**config.mk**
```make
export PLATFORM = ihp-sg13g2
export DESIGN_NAME = if_id_buffer
export DESIGN_NICKNAME = d
export VERILOG_FILES = /design/src/rtl/if_id_buffer_pkg.sv /design/src/rtl/if_id_fifo.sv /design/src/rtl/if_id_buffer.sv
export SDC_FILE = /design/constraint.sdc
export NUM_CORES = 1
export LEC_CHECK = 0
export BUFFER_PORTS_ARGS = -buffer_cell sg13g2_buf_2
export CAP_MARGIN = 10
export CORE_MARGIN = 22
export CORE_UTILIZATION = 35
export DETAILED_ROUTE_END_ITERATION = 10
export GPL_ROUTABILITY_DRIVEN = 0
export SLEW_MARGIN = 20
export SYNTH_ARGS = -nofsm -noshare
export SYNTH_HDL_FRONTEND = slang
export SYNTH_SLANG_ARGS = --single-unit
```
**constraint.sdc**
```tcl
create_clock -name clk -period 1.1 [get_ports clk]
set_clock_uncertainty 0.05 [all_clocks]
set_input_delay 0.11 -clock clk [delete_from_list [all_inputs] [get_ports clk]]
set_output_delay 0.11 -clock clk [all_outputs]
set_load 0.03 [all_outputs]
```
**src/rtl/if_id_buffer_pkg.sv**
```systemverilog
`default_nettype none
// ============================================================================
// Module      : if_id_buffer_pkg
// Description : Shared fetch-to-decode types and constants.
// Revision    : 1.0 - initial release
// ============================================================================
package if_id_buffer_pkg;

  localparam int XLEN = 32;

  // Decode substitutes this when the buffer is empty.
  localparam logic [XLEN-1:0] NOP_INSTR = 32'h0000_0013;

  typedef struct packed {
    logic [XLEN-1:0] pc;
    logic [XLEN-1:0] pcplus4;
    logic [XLEN-1:0] instr;
  } if_id_t;

endpackage
`default_nettype wire

```
**src/rtl/if_id_fifo.sv**
```systemverilog
`default_nettype none
// ============================================================================
// Module      : if_id_fifo
// Description : DEPTH-entry synchronous FIFO of if_id_t with flush; head is a
//               combinational read of the register array.
// Revision    : 1.0 - initial release
// ============================================================================
module if_id_fifo
  import if_id_buffer_pkg::*;
#(
  parameter int DEPTH = 4
) (
  input  logic                       clk,
  input  logic                       rst_n,
  input  logic                       flush,
  input  logic                       push,
  input  if_id_t                     push_data,
  input  logic                       pop,
  output if_id_t                     head,
  output logic [$clog2(DEPTH+1)-1:0] count
);

  localparam int AW = $clog2(DEPTH);
  localparam int CW = $clog2(DEPTH + 1);

  if_id_t        r_mem [DEPTH];
  logic [AW-1:0] r_wr_ptr;
  logic [AW-1:0] r_rd_ptr;
  logic [CW-1:0] r_count;
  logic          w_do_push;
  logic          w_do_pop;

  assign w_do_push = push & ~flush;
  assign w_do_pop  = pop & (r_count != '0);

  // Pointers are power-of-two wide and wrap on their own; full/empty come only from count.
  always_ff @(posedge clk or negedge rst_n) begin
    if (!rst_n) begin
      r_wr_ptr <= '0;
      r_rd_ptr <= '0;
      r_count  <= '0;
    end else if (flush) begin
      r_wr_ptr <= '0;
      r_rd_ptr <= '0;
      r_count  <= '0;
    end else begin
      if (w_do_push) r_wr_ptr <= r_wr_ptr + 1'b1;
      if (w_do_pop)  r_rd_ptr <= r_rd_ptr + 1'b1;
      case ({w_do_push, w_do_pop})
        2'b10:   r_count <= r_count + 1'b1;
        2'b01:   r_count <= r_count - 1'b1;
        default: r_count <= r_count;
      endcase
    end
  end

  always_ff @(posedge clk) begin
    if (w_do_push) r_mem[r_wr_ptr] <= push_data;
  end

  assign head  = r_mem[r_rd_ptr];
  assign count = r_count;

`ifndef SYNTHESIS
  a_no_overflow : assert property (@(posedge clk) disable iff (!rst_n)
    w_do_push |-> (r_count != CW'(DEPTH)));
`endif

endmodule
`default_nettype wire

```
**src/rtl/if_id_buffer.sv**
```systemverilog
`default_nettype none
// ============================================================================
// Module      : if_id_buffer
// Description : IF->ID buffer: aligns PC with the BRAM instruction, queues and
//               hands entries to decode. IF_ID_BUF_BYPASS_EN enables the
//               empty-path bypass.
// Revision    : 1.0 - initial release
// ============================================================================
module if_id_buffer
  import if_id_buffer_pkg::*;
#(
  parameter int DEPTH = 4,
  parameter int XLEN  = 32
) (
  input  logic                       clk,
  input  logic                       rst_n,
  input  logic                       fetch_valid,
  input  logic [XLEN-1:0]            fetch_pc,
  input  logic [XLEN-1:0]            fetch_pcplus4,
  input  logic [XLEN-1:0]            bram_instr,
  input  logic                       flush,
  output logic                       fetch_en,
  output if_id_t                     out,
  output logic                       out_valid,
  input  logic                       out_ready,
  output logic [$clog2(DEPTH+1)-1:0] count
);

  localparam int CW = $clog2(DEPTH + 1);

  logic            r_p_valid;
  logic [XLEN-1:0] r_p_pc;
  logic [XLEN-1:0] r_p_pcplus4;
  if_id_t          w_entry;
  if_id_t          w_head;
  logic [CW-1:0]   w_count;
  logic [CW:0]     w_occupancy;
  logic            w_fifo_valid;
  logic            w_bypass;
  logic            w_push;
  logic            w_pop;

  // The BRAM answers one cycle after the fetch, so the PC is held for a cycle.
  always_ff @(posedge clk or negedge rst_n) begin
    if (!rst_n) begin
      r_p_valid   <= 1'b0;
      r_p_pc      <= '0;
      r_p_pcplus4 <= '0;
    end else begin
      r_p_valid <= fetch_valid & ~flush;
      if (fetch_valid) begin
        r_p_pc      <= fetch_pc;
        r_p_pcplus4 <= fetch_pcplus4;
      end
    end
  end

  assign w_entry      = {r_p_pc, r_p_pcplus4, bram_instr};
  assign w_fifo_valid = (w_count != '0);

`ifdef IF_ID_BUF_BYPASS_EN
  assign w_bypass = ~w_fifo_valid & r_p_valid & ~flush;
`else
  assign w_bypass = 1'b0;
`endif

  // A bypassed entry that decode takes immediately never occupies a slot.
  assign w_push = r_p_valid & ~flush & ~(w_bypass & out_ready);
  assign w_pop  = w_fifo_valid & out_ready;

  if_id_fifo #(
    .DEPTH(DEPTH)
  ) u_fifo (
    .clk      (clk),
    .rst_n    (rst_n),
    .flush    (flush),
    .push     (w_push),
    .push_data(w_entry),
    .pop      (w_pop),
    .head     (w_head),
    .count    (w_count)
  );

  always_comb begin
    out = '0;
    if (w_fifo_valid) out = w_head;
    else if (w_bypass) out = w_entry;
  end

  assign out_valid = w_fifo_valid | w_bypass;
  assign count     = w_count;

  // Reserve a slot for the in-flight entry; a same-cycle dequeue is not credited.
  assign w_occupancy = {1'b0, w_count} + {{CW{1'b0}}, r_p_valid};
  assign fetch_en    = (w_occupancy < (CW+1)'(DEPTH));

`ifndef SYNTHESIS
  a_fetch_when_stalled : assert property (@(posedge clk) disable iff (!rst_n)
    fetch_valid |-> fetch_en);
`endif

endmodule
`default_nettype wire
```
-- Yosys cells after proc, flatten, opt, wreduce, memory -nomap -nowiden
Memories as Yosys holds them, arrays and structs flattened.
Index checks and enable logic that the tools add are counted.
- bits in writable memories: 384
- output and inout bits: 101
- memories: 1
- flip-flop bits (word level): 72
- memories (memory ; depth ; bits a word ; rd ports ; clocked after Yosys merged registers in ; write ports ; RTL line ; source):
    u_fifo.r_mem ; 4 ; 96 ; 1 ; 0 ; 1 ; if_id_fifo.sv:26 ; if_id_t r_mem [DEPTH];
- bitwise operators: 6
- equality and inequality tests: 2
- $lt $le $gt $ge: 1
- add/sub/neg operators: 5
- multiplexer cells: 9
- reduce and logical (&&, ||, !) cells: 4
- operator list (operator ; count):
    $mux 96 ; 1
    $mux 2 ; 4
    $pmux 3 s2 ; 1
    $reduce_bool 3->1 ; 2
    $and 1x1->1 ; 5
    $add 2x1->2 const B ; 2
    $add 3x1->4 ; 1
    $lt 4x3->1 const B ; 1
    $reduce_bool 2->1 ; 2
    $add 3x1->3 const B ; 1
    $mux 3 ; 1
    $sub 3x1->3 const B ; 1
    $eq 2x1->1 const B ; 1
    $eq 2x2->1 const B ; 1
    $mux 1 ; 2
    $not 1->1 ; 1

-- Logic depth before layout (Yosys ltp)
Gate-level depths: netlist of run 1.
- word-level depth: 6
- mapped depth: 7
- depth with buffers taken out: 4

-- Cells and area by module
A second synthesis of run 1 with hierarchy kept.
- cell total of the unflattened synthesis: 1229
- area, all modules: 37830.2 um^2
- by module, submodules not included (module ; cells an instance ; seq. area each (um^2) ; times used ; area an instance (um^2)):
    if_id_fifo ; 979 ; 19154.6 ; 1 ; 32000.6
    if_id_buffer ; 250 ; 3184.3 ; 1 ; 5829.7

-- Least setup slack after synthesis of run 1
Ideal clock, no wire load.
- path type: register -> output
- start point: register u_fifo.r_count[0] (netlist: u_fifo.count[0])
- end point: output out[56] (netlist name)
- stages on the path, launching flop included: 7
- slack: 0.018 ns
- arrival time: 0.922 ns
- cell sequence: dfrbpq_1 buf_2 or3_1 buf_4 buf_8 buf_2 and2_1
- RTL lines (element ; RTL line ; source):
    start, declared ; if_id_fifo.sv:29 ; logic [CW-1:0] r_count;
    start signal, assigned ; if_id_fifo.sv:50 ; 2'b10: r_count <= r_count + 1'b1;
    start signal, assigned ; if_id_fifo.sv:51 ; 2'b01: r_count <= r_count - 1'b1;
    start signal, assigned ; if_id_fifo.sv:52 ; default: r_count <= r_count;
    end, declared ; if_id_buffer.sv:23 ; output if_id_t out,

==> impl_metrics.py, run 1 <==
metrics = {
    "die": {
        "tap_cells": 0,
        "die_x_um": 372,
        "coreArea_sq_um": 107000,
        "die_h_um": 372,
        "dieArea_sq_um": 139000,
        "ios": 202,
        "start_util": 0.354,
        "placementRows": 86,
    },
    "yosys": {
        "muxShareOfSynthArea": 0.313,
        "synth_area_leader_cell": "dfrbpq_1",
        "netlist_area_sq_um": 37700,
        "synthCells": 1294,
        "synth_area_per_cell_sq_um": 29.1,
        "synth-seq-cells": 456,
        "synth_comb_area_leader": "multiplexers",
        "yosysSeqAreaShare": 0.593,
        "ys_top_cells_by_area": "dfrbpq_1 (59%), mux2_1 (22%), mux4_1 (9.7%)",
        "synth_compound_area_frac": 0.00154,
        "yosys_warnings": 1,
        "yosys.area_share.simple": 0.0298,
        "ys_types": 27,
        "synth-xor-area-share": 0.00231,
        "synth_top_area_frac": 0.593,
    },
    "run": {
        "drv_cap": 0,
    },
    "clocking": {
        "htreeDepth": 4,
        "clkLatencyLatePin_ns": 0.33,
        "cts-root-buf": "buf_16",
        "clockBufferDepth": 3,
        "clkSinkCount": 456,
        "cts_tree": "built",
        "cts-buffers-inserted": 74,
        "clkSlewWorstSetupHoldPaths_ns": 0.03,
    },
    "power": {
        "p_leak_nw": 3960,
        "vdd_drop_max_uv": 11500,
        "pwr-share-comb": 0.150,
        "p_int_mw": 42.1,
        "netSwitchingFraction": 0.176,
        "clkPwrFrac": 0.310,
        "total_power_mw": 51.1,
        "p_sw_mw": 9.01,
        "p_seq_frac": 0.540,
        "power_density_nw_per_um2": 975,
    },
    "worst_setup_path": {
        "endpoint_kind": "output pin",
        "critPathRequiredTime_ns": 0.94,
        "crit_fanout": 7,
        "startpoint_type": "flip-flop",
        "slowest_delay_ns": 0.24,
        "crit_top_cell": "buf_16",
        "worstSetupPathType": "flip-flop to output pin",
        "cp_top_family": "buffers and inverters",
        "crit_chain": "buf_16, buf_16, buf_16, mux4_1, and2_1, buf_4",
        "critical_path_arrival_ns": 1.26,
        "worst-path-buf-inv": 4,
        "cp_slowest_cell": "mux4_1",
    },
    "global_route": {
        "grt.total_usage": 0.0667,
        "grt_overflow": 0,
        "grt_pass1_vias": 13517,
        "grt_pass1_wl_um": 105000,
        "antenna_found_initial": 0,
        "grt_max_degree": 17,
    },
    "run_status": {
        "status": "finished, violations left",
        "violations": "fanout limit, setup timing",
    },
    "finish": {
        "areaGrowthSynthToFinish_pct": 39.0,
        "final_cell_mix": "dfrbpq_1 (450), mux2_1 (448), tiehi (384)",
        "finish.net_count": 2221,
        "final_common_cell": "dfrbpq_1",
        "fin_area_sq_um": 52400,
        "fin_util": 0.492,
        "fillerInstances": 5500,
        "drive_above_1_share": 0.236,
        "antenna_cells": 0,
    },
    "sta": {
        "grt_setup_unrepaired": "true",
        "finalWorstSetupSlack_ns": -0.316,
        "drv_fanout": 1,
        "tightest_slew_ns": 0.241,
        "fin_crit_ns": 1.42,
        "tns_ns": -28.30,
        "relSlewSlack": 0.904,
        "timing.final.crit_share": 1.29,
        "drv_slew": 0,
        "final-hold-violation-count": 0,
        "setup_violations": 246,
        "max_freq_mhz": 706,
    },
    "routing": {
        "drc": 0,
        "wl_per_cell_um": 33.1,
        "vias": 11570,
        "firstDrtPassIters": 4,
        "drtAntennaViolNets": 0,
        "drt_wl_total_um": 70400,
        "drt_iter0_drc": 314,
        "viasPerCell": 5.44,
    },
    "place": {
        "port_buffers": 201,
        "place_area_sq_um": 43400,
        "place_hpwl_um": 52200,
    },
    "worst_hold_path": {
        "min_path_type": "flip-flop to flip-flop",
    },
}
==> synthesized netlist by cell type <==
cell,count
xnor2_1,4
nor3_1,1
dfrbpq_1,456
buf_16,12
buf_1,74
inv_1,2
a21oi_1,2
nand3b_1,1
mux2_1,448
and3_1,1
nor3_2,2
mux4_1,96
nand2b_1,3
or3_1,1
nand2_1,5
buf_4,5
and2_1,96
tiehi,1
buf_2,28
a22oi_1,2
xor2_1,2
o21ai_1,2
nor2_1,7
nand3_1,1
nor2_2,2
buf_8,37
nor2b_1,3
==> what timing repair did <==
action / in CTS / in global routing
setup buffers: 29 / 27
pin swaps: 35 / 21
gates resized for setup: 213 / 114
endpoints found under the setup margin: 414 / 471
hold buffers: 99 / 1
hold endpoints to repair: 202 / 1
==> layout make-up <==
cell class,count,area (sq um),share of cell area
inverters,2,10.9,0.000208
flip-flops and latches,456,22300,0.427
tie cells,384,2790,0.0532
repair buffers,523,10500,0.200
multi-input cells,679,13100,0.250
clock buffers,81,3670,0.0701
==> state kept, by name, indices dropped and copies added (netlist names) <==
register         count
r_p_pc              32
r_p_pcplus4         32
r_p_valid            1
u_fifo.count         3
u_fifo.r_mem       384
u_fifo.r_rd_ptr      2
u_fifo.r_wr_ptr      2
==> worst paths after layout <==
path | start | endpoint | slack (ns) | depth (start not counted)
min reg2reg | u_fifo.r_mem[1][36] | u_fifo.r_mem[1][36] | 0.26 | 1
max reg2reg | r_p_valid | u_fifo.r_mem[2][28] | -0.05 | 7
max | u_fifo.r_rd_ptr[0] | out[93] | -0.32 | 6
max in group asynchronous | rst_n | r_p_pc[28] | 0.29 | 4
min | u_fifo.r_mem[1][36] | u_fifo.r_mem[1][36] | 0.26 | 1
min in group asynchronous | rst_n | r_p_pcplus4[29] | 0.39 | 3
==> stage by stage <==
| stage | hold WS [ns] | cells | worst slack [ns] |
|---|---|---|---|
| 6_report | 0.263 | 2125 | -0.316 |
| 5_1_grt | 0.121 | 2125 | -0.494 |
| 4_1_cts | 0.0599 | 2102 | -0.398 |
| 3_5_place_dp | 0.249 | 1894 | -0.0698 |
| 3_3_place_gp | 0.249 | 1894 | -0.0569 |
| 2_1_floorplan | 0.157 | 1677 | 0.0182 |
==> metal layers <==
| metal | routed length [um] | global-route usage | part of all wire | vias up |
|---|---|---|---|---|
| Metal4 | 207 | 0 | 0.0029 | 2 |
| Metal3 | 33000 | 0.116 | 0.47 | 42 |
| Metal5 | 2 | 0 | 0.000028 | - |
| Metal2 | 37200 | 0.154 | 0.53 | 5143 |
| Metal1 | - | - | - | 6383 |
==> power by group through the flow <==
stage / logic (mW) / registers [mW] / clock network [mW]
floorplan: 4.74 / 27.2 / 0
global placement: 6.32 / 27.7 / 0
detailed placement: 6.39 / 27.8 / 0
CTS: 7.43 / 27.6 / 16.0
global route: 8.22 / 27.8 / 16.7
finish: 7.67 / 27.6 / 15.8
==> cell families (layout without fill, tap and decap cells) <==
group	after synthesis	count (layout)
AO/OA/AOI/OAI	6	6
XOR/XNOR	6	6
buffers and inverters	158	606
flip-flops	456	456
multiplexers	544	544
other	1	384
AND/OR/NAND/NOR	123	123
(Power assumes the default switching activity.)
==> run 2, diff against run 1 <==
--- a/config.mk
+++ b/config.mk
@@ -11,6 +11,7 @@
 export CORE_UTILIZATION = 35
 export DETAILED_ROUTE_END_ITERATION = 10
 export GPL_ROUTABILITY_DRIVEN = 0
+export SETUP_SLACK_MARGIN = 0.05
 export SLEW_MARGIN = 20
 export SYNTH_ARGS = -nofsm -noshare
 export SYNTH_HDL_FRONTEND = slang
==> run 2 against run 1 <==
  * Register-to-register slack got worse by 0.04 ns
  * Worst setup slack got worse by 0.029 ns
  * Count of clock-buffer cells in the layout did not move
  * Maximum frequency fell by 2.0%
  * First-iteration DRC count rose by 1.3%
  * Largest power group unchanged
  * Cell area fell by 3.1%
  * Power fell by 0.34%
  * Critical path depth did not move
  * The flow still finishes with violations (fanout limit, setup timing)
==> impl_metrics.py, run 2 (same netlist as run 1, synthesis figures left out) <==
metrics = {
    "run_status": {
        "status": "finished, violations left",
        "violations": "fanout limit, setup timing",
    },
    "global_route": {
        "grt.total_usage": 0.0659,
        "antenna_found_initial": 0,
        "grt_max_degree": 17,
        "grt_pass1_vias": 13599,
        "grt_pass1_wl_um": 104000,
        "grt_overflow": 0,
    },
    "worst_setup_path": {
        "crit_fanout": 7,
        "critPathRequiredTime_ns": 0.94,
        "worstSetupPathType": "flip-flop to output pin",
        "r2r_start": "r_p_valid",
        "critical_path_arrival_ns": 1.29,
        "critical_path.startpoint": "u_fifo.r_rd_ptr[0]",
        "endpoint_kind": "output pin",
        "startpoint_type": "flip-flop",
        "worstRegToRegCells": 7,
    },
    "power": {
        "power_density_nw_per_um2": 1000,
        "p_leak_nw": 4000,
        "vdd_drop_max_uv": 17600,
    },
    "die": {
        "ios": 202,
        "die_h_um": 372,
        "tap_cells": 0,
        "placementRows": 86,
        "start_util": 0.354,
        "dieArea_sq_um": 139000,
        "die_x_um": 372,
        "coreArea_sq_um": 107000,
    },
    "clocking": {
        "clkSinkCount": 456,
        "clkLatencyLatePin_ns": 0.32,
        "clkSlewWorstSetupHoldPaths_ns": 0.03,
        "htreeDepth": 4,
        "cts-root-buf": "buf_16",
        "cts_tree": "built",
        "cts-buffers-inserted": 74,
        "clockBufferDepth": 3,
    },
    "finish": {
        "final_cells": 2115,
        "antenna_cells": 0,
        "drive_above_1_share": 0.239,
        "areaGrowthSynthToFinish_pct": 34.7,
        "fin_util": 0.477,
        "largest_register_ffs": 384,
        "final_cell_mix": "dfrbpq_1 (453), mux2_1 (448), tiehi (384)",
        "final_common_cell": "dfrbpq_1",
        "top_register": "u_fifo.r_mem",
        "finish.net_count": 2211,
        "reg_top3": "u_fifo.r_mem (384), r_p_pc (32), r_p_pcplus4 (32)",
        "fillerInstances": 5612,
    },
    "sta": {
        "drv_slew": 0,
        "fin_crit_ns": 1.45,
        "whs_ns": 0.0588,
        "max_freq_mhz": 692,
        "tns_ns": -42.01,
        "finalWorstSetupSlack_ns": -0.346,
        "drv_fanout": 1,
        "timing.final.crit_share": 1.31,
        "final-hold-violation-count": 0,
        "setup_violations": 403,
        "tightest_slew_ns": 0.255,
        "relSlewSlack": 0.898,
        "grt_setup_unrepaired": "true",
    },
    "routing": {
        "vias": 11737,
        "drc": 0,
        "drt_iter0_drc": 318,
        "wl_per_cell_um": 33.1,
        "drt_wl_total_um": 70000,
        "firstDrtPassIters": 4,
        "viasPerCell": 5.55,
        "drtAntennaViolNets": 0,
    },
    "worst_hold_path": {
        "min_path_type": "input pin to flip-flop",
        "holdCritStartpoint": "flush",
        "hold_depth": 3,
    },
    "place": {
        "placed_cells": 1908,
        "port_buffers": 201,
        "dp_slack_ns": -0.172,
        "place_hpwl_um": 51500,
    },
    "run": {
        "drv_cap": 0,
    },
}
run 2: changes by cell type in the layout (fill, tap and decap cells not counted), moves of 2 or more:
cell           change
and2_1            -13
buf_1              -2
dfrbpq_2           -3
buf_2             +54
and2_2            +13
dlygate4sd3_1      -2
buf_4             -41
buf_8             +28
buf_16            -47
dfrbpq_1           +3
run 2: final timing paths:
path                                        to  slack, ns
hold reg to reg            u_fifo.r_mem[1][26]       0.26
hold / removal              u_fifo.r_wr_ptr[0]       0.06
min in group asynchronous       r_p_pcplus4[0]       0.39
setup / recovery                        out[3]      -0.35
setup reg to reg           u_fifo.r_mem[0][58]      -0.09
max in group asynchronous           r_p_pc[18]       0.23
run 2: repair_timing:
| action | in CTS | in global routing |
|---|---|---|
| gates resized for setup | 162 | 36 |
| cloned | 0 | 0 |
| endpoints found under the setup margin | 438 | 481 |
| hold buffers | 98 | 0 |
| endpoints found under the hold margin | 196 | 0 |
| pin swaps | 41 | 11 |
| setup buffers | 18 | 11 |
run 2: cell type report:
cell class	instances	area, sq um	share of cell area
Clock buffer	81	3670	0.0723
Multi-Input combinational cell	679	13100	0.259
Inverter	2	10.9	0.000214
Timing Repair Buffer	513	8840	0.174
Sequential cell	456	22300	0.440
Tie cell	384	2790	0.0549
run 2: stage by stage:
stage	power (mW)	instance area [sq um]
4_1_cts	51.1	50400
3_5_place_dp	34.2	43600
6_report	50.9	50800
5_1_grt	52.5	50800
3_3_place_gp	34.1	43600
2_1_floorplan	32.0	40600
run 2: worst max-delay path: stages (launching register included):
cell and delay, ns:
dfrbpq_2 0.22, buf_16 0.11, buf_16 0.09, buf_16 0.08, mux4_1 0.26, and2_1 0.10, buf_4 0.09
run 2: power by group:
part           total, mW  switching (mW)  internal [mW]
sequential          27.6            1.15           26.4
clock               15.8            5.10           10.7
combinational       7.56            2.74           4.81
total               50.9            8.99           41.9
run 2: metal layers:
layer   global-route usage  vias to the layer above  routed length [um]
Metal1                   -                     6367                   -
Metal2               0.147                     5331               35500
Metal3               0.119                       39               34200
Metal4                   0                        0                 235
Metal5                   0                        -                   0
==> run 3, diff against run 2 <==
--- a/config.mk
+++ b/config.mk
@@ -11,6 +11,7 @@
 export CORE_UTILIZATION = 35
 export DETAILED_ROUTE_END_ITERATION = 10
 export GPL_ROUTABILITY_DRIVEN = 0
+export PLACE_DENSITY = 0.6
 export SETUP_SLACK_MARGIN = 0.05
 export SLEW_MARGIN = 20
 export SYNTH_ARGS = -nofsm -noshare
==> run 3 against run 2 <==
  * The flow still finishes with violations (fanout limit, setup timing)
  * Sequential share of layout area decreased by 3.3 points
  * Clock power about the same
  * First-iteration DRC count decreased by 16%
  * Cell count increased by 4.4%
  * Worst setup slack got worse by 0.030 ns
  * Maximum frequency decreased by 2.1%
  * Utilization increased by 3.9 points
  * Global-route usage increased by 0.25 points
  * Routed wire length increased by 4.8%
  * Power increased by 1.0%
  * Count of clock-buffer cells in the layout unchanged
  * Cell area increased by 8.2%
  * Critical endpoint is now out[39]
==> impl_metrics.py, run 3 (same netlist as run 1, synthesis figures left out) <==
metrics = {
    "run_status": {
        "status": "finished, violations left",
        "violations": "fanout limit, setup timing",
    },
    "worst_setup_path": {
        "worstSetupPathType": "flip-flop to output pin",
        "cp_top_family": "buffers and inverters",
        "endpoint_kind": "output pin",
        "crit_fanout": 8,
        "crit_chain": "buf_16, buf_2, buf_16, mux4_1, and2_1, buf_8",
        "critical_path_arrival_ns": 1.32,
        "worst-path-buf-inv": 4,
        "r2r_slack_ns": -0.28,
        "r2r_end": "u_fifo.r_mem[0][7]",
        "worstRegToRegCells": 11,
        "cp_slowest_cell": "mux4_1",
        "slowest_delay_ns": 0.26,
        "crit_top_cell": "buf_16",
        "critPathRequiredTime_ns": 0.94,
        "startpoint_type": "flip-flop",
        "r2r_start": "r_p_valid",
    },
    "finish": {
        "reg_top3": "u_fifo.r_mem (384), r_p_pc (32), r_p_pcplus4 (32)",
        "final_cells": 2208,
        "final_common_cell": "dfrbpq_1",
        "antenna_cells": 0,
        "largest_register_ffs": 384,
        "top_register": "u_fifo.r_mem",
        "areaGrowthSynthToFinish_pct": 45.8,
        "drive_above_1_share": 0.266,
        "final_cell_mix": "dfrbpq_1 (449), mux2_1 (448), tiehi (384)",
        "finish.net_count": 2304,
    },
    "routing": {
        "metal3_length_um": 35100,
        "wl_metal4_um": 223,
        "viasPerCell": 5.46,
        "wl_metal2_um": 38100,
        "drt_iter0_drc": 268,
        "vias": 12047,
        "firstDrtPassIters": 4,
        "drc": 0,
        "wl_per_cell_um": 33.2,
        "drt_wl_total_um": 73400,
        "drtAntennaViolNets": 0,
    },
    "global_route": {
        "antenna_found_initial": 0,
        "grt_pass1_vias": 13814,
        "grt_pass1_wl_um": 108000,
        "grt.total_usage": 0.0684,
        "grt_overflow": 0,
        "grt_max_degree": 17,
    },
    "sta": {
        "drv_fanout": 1,
        "grt_setup_unrepaired": "true",
        "setup_violations": 459,
        "finalWorstSetupSlack_ns": -0.376,
        "max_freq_mhz": 677,
        "relSlewSlack": 0.908,
        "final-hold-violation-count": 0,
        "fin_crit_ns": 1.48,
        "drv_slew": 0,
        "timing.final.crit_share": 1.34,
        "tightest_slew_ns": 0.230,
    },
    "clocking": {
        "clockBufferDepth": 3,
        "htreeDepth": 4,
        "clkLatencyLatePin_ns": 0.35,
        "cts-root-buf": "buf_16",
        "clkSlewWorstSetupHoldPaths_ns": 0.02,
        "clkSinkCount": 456,
        "cts-buffers-inserted": 74,
        "cts_tree": "built",
    },
    "die": {
        "start_util": 0.354,
        "dieArea_sq_um": 139000,
        "die_h_um": 372,
        "ios": 202,
        "die_x_um": 372,
        "coreArea_sq_um": 107000,
        "placementRows": 86,
        "tap_cells": 0,
    },
    "place": {
        "placed_cells": 1915,
        "dp_slack_ns": -0.0869,
        "place_hpwl_um": 52000,
        "port_buffers": 201,
    },
    "run": {
        "drv_cap": 0,
    },
    "power": {
        "p_leak_nw": 3890,
        "vdd_drop_max_uv": 31300,
        "power_density_nw_per_um2": 936,
    },
    "worst_hold_path": {
        "hold_depth": 1,
        "min_delay_worst_endpoint": "u_fifo.r_mem[3][81]",
        "min_path_type": "flip-flop to flip-flop",
        "holdCritStartpoint": "u_fifo.r_mem[3][81]",
    },
}
[run 3: changes by cell type in the layout (fill, tap and decap cells not counted), sizes merged]
cell and change:
dlygate4sd3 +3, buf +90
[run 3: repair_timing]
| item | in CTS | in global routing |
|---|---|---|
| pin swaps | 49 | 20 |
| setup buffers | 37 | 86 |
| resized for setup | 296 | 215 |
| hold endpoints to repair | 199 | 8 |
| endpoints found under the setup margin | 439 | 486 |
| cloned | 0 | 0 |
| hold buffers | 99 | 2 |
[run 3: metal layers]
layer / share of wire / GRT usage
Metal3: 0.48 / 0.122
Metal2: 0.52 / 0.154
Metal4: 0.0030 / 0
Metal5: 0 / 0
[run 3: worst max-delay path by stage]
stage | slack, ns | depth (start not counted) | to | startpoint
2_1_floorplan | 0.05 | 6 | out[56] | u_fifo.count[2]
3_3_place_gp | -0.07 | 6 | out[17] | u_fifo.r_rd_ptr[0]
3_5_place_dp | -0.09 | 7 | u_fifo.r_mem[0][7] | flush
4_1_cts | -0.38 | 6 | out[83] | u_fifo.r_rd_ptr[0]
5_1_grt | -0.62 | 6 | out[33] | u_fifo.r_rd_ptr[0]
6_report | -0.38 | 6 | out[39] | u_fifo.r_rd_ptr[0]
[run 3: stage by stage]
step                instance area [sq um]  setup TNS, ns  utilization  power (mW)  hold slack, ns
floorplan                           40600              0            -        32.0           0.157
detailed placement                  43600         -11.54        0.409        34.2           0.250
CTS                                 52200         -39.32        0.490        51.4          0.0150
global route                        55000        -136.92        0.516        53.2          0.0628
global placement                    43600          -6.39        0.409        34.1           0.249
finish                              55000         -60.26        0.516        51.4           0.263
[run 3: power by group]
| group | internal [mW] | switching, mW |
|---|---|---|
| registers | 26.4 | 1.17 |
| logic | 5.20 | 2.78 |
| clock network | 10.7 | 5.18 |
| total | 42.3 | 9.13 |
[run 3: worst register-to-register path, stage by stage (launching register included)]
cell      delay [ns]
dfrbpq_2        0.21
nand2b_1        0.08
buf_1           0.08
nor3_2          0.14
buf_2           0.12
buf_8           0.08
buf_16          0.08
buf_8           0.08
buf_16          0.06
buf_16          0.06
buf_16          0.07
mux2_1          0.16
[run 3: cell type report]
class                      count  area [sq um]
timing repair buffer         606         13000
sequential                   456         22400
inverter                       2          10.9
fill                        5277         51600
tie                          384          2790
multi-input combinational    679         13200
clock buffer                  81          3670
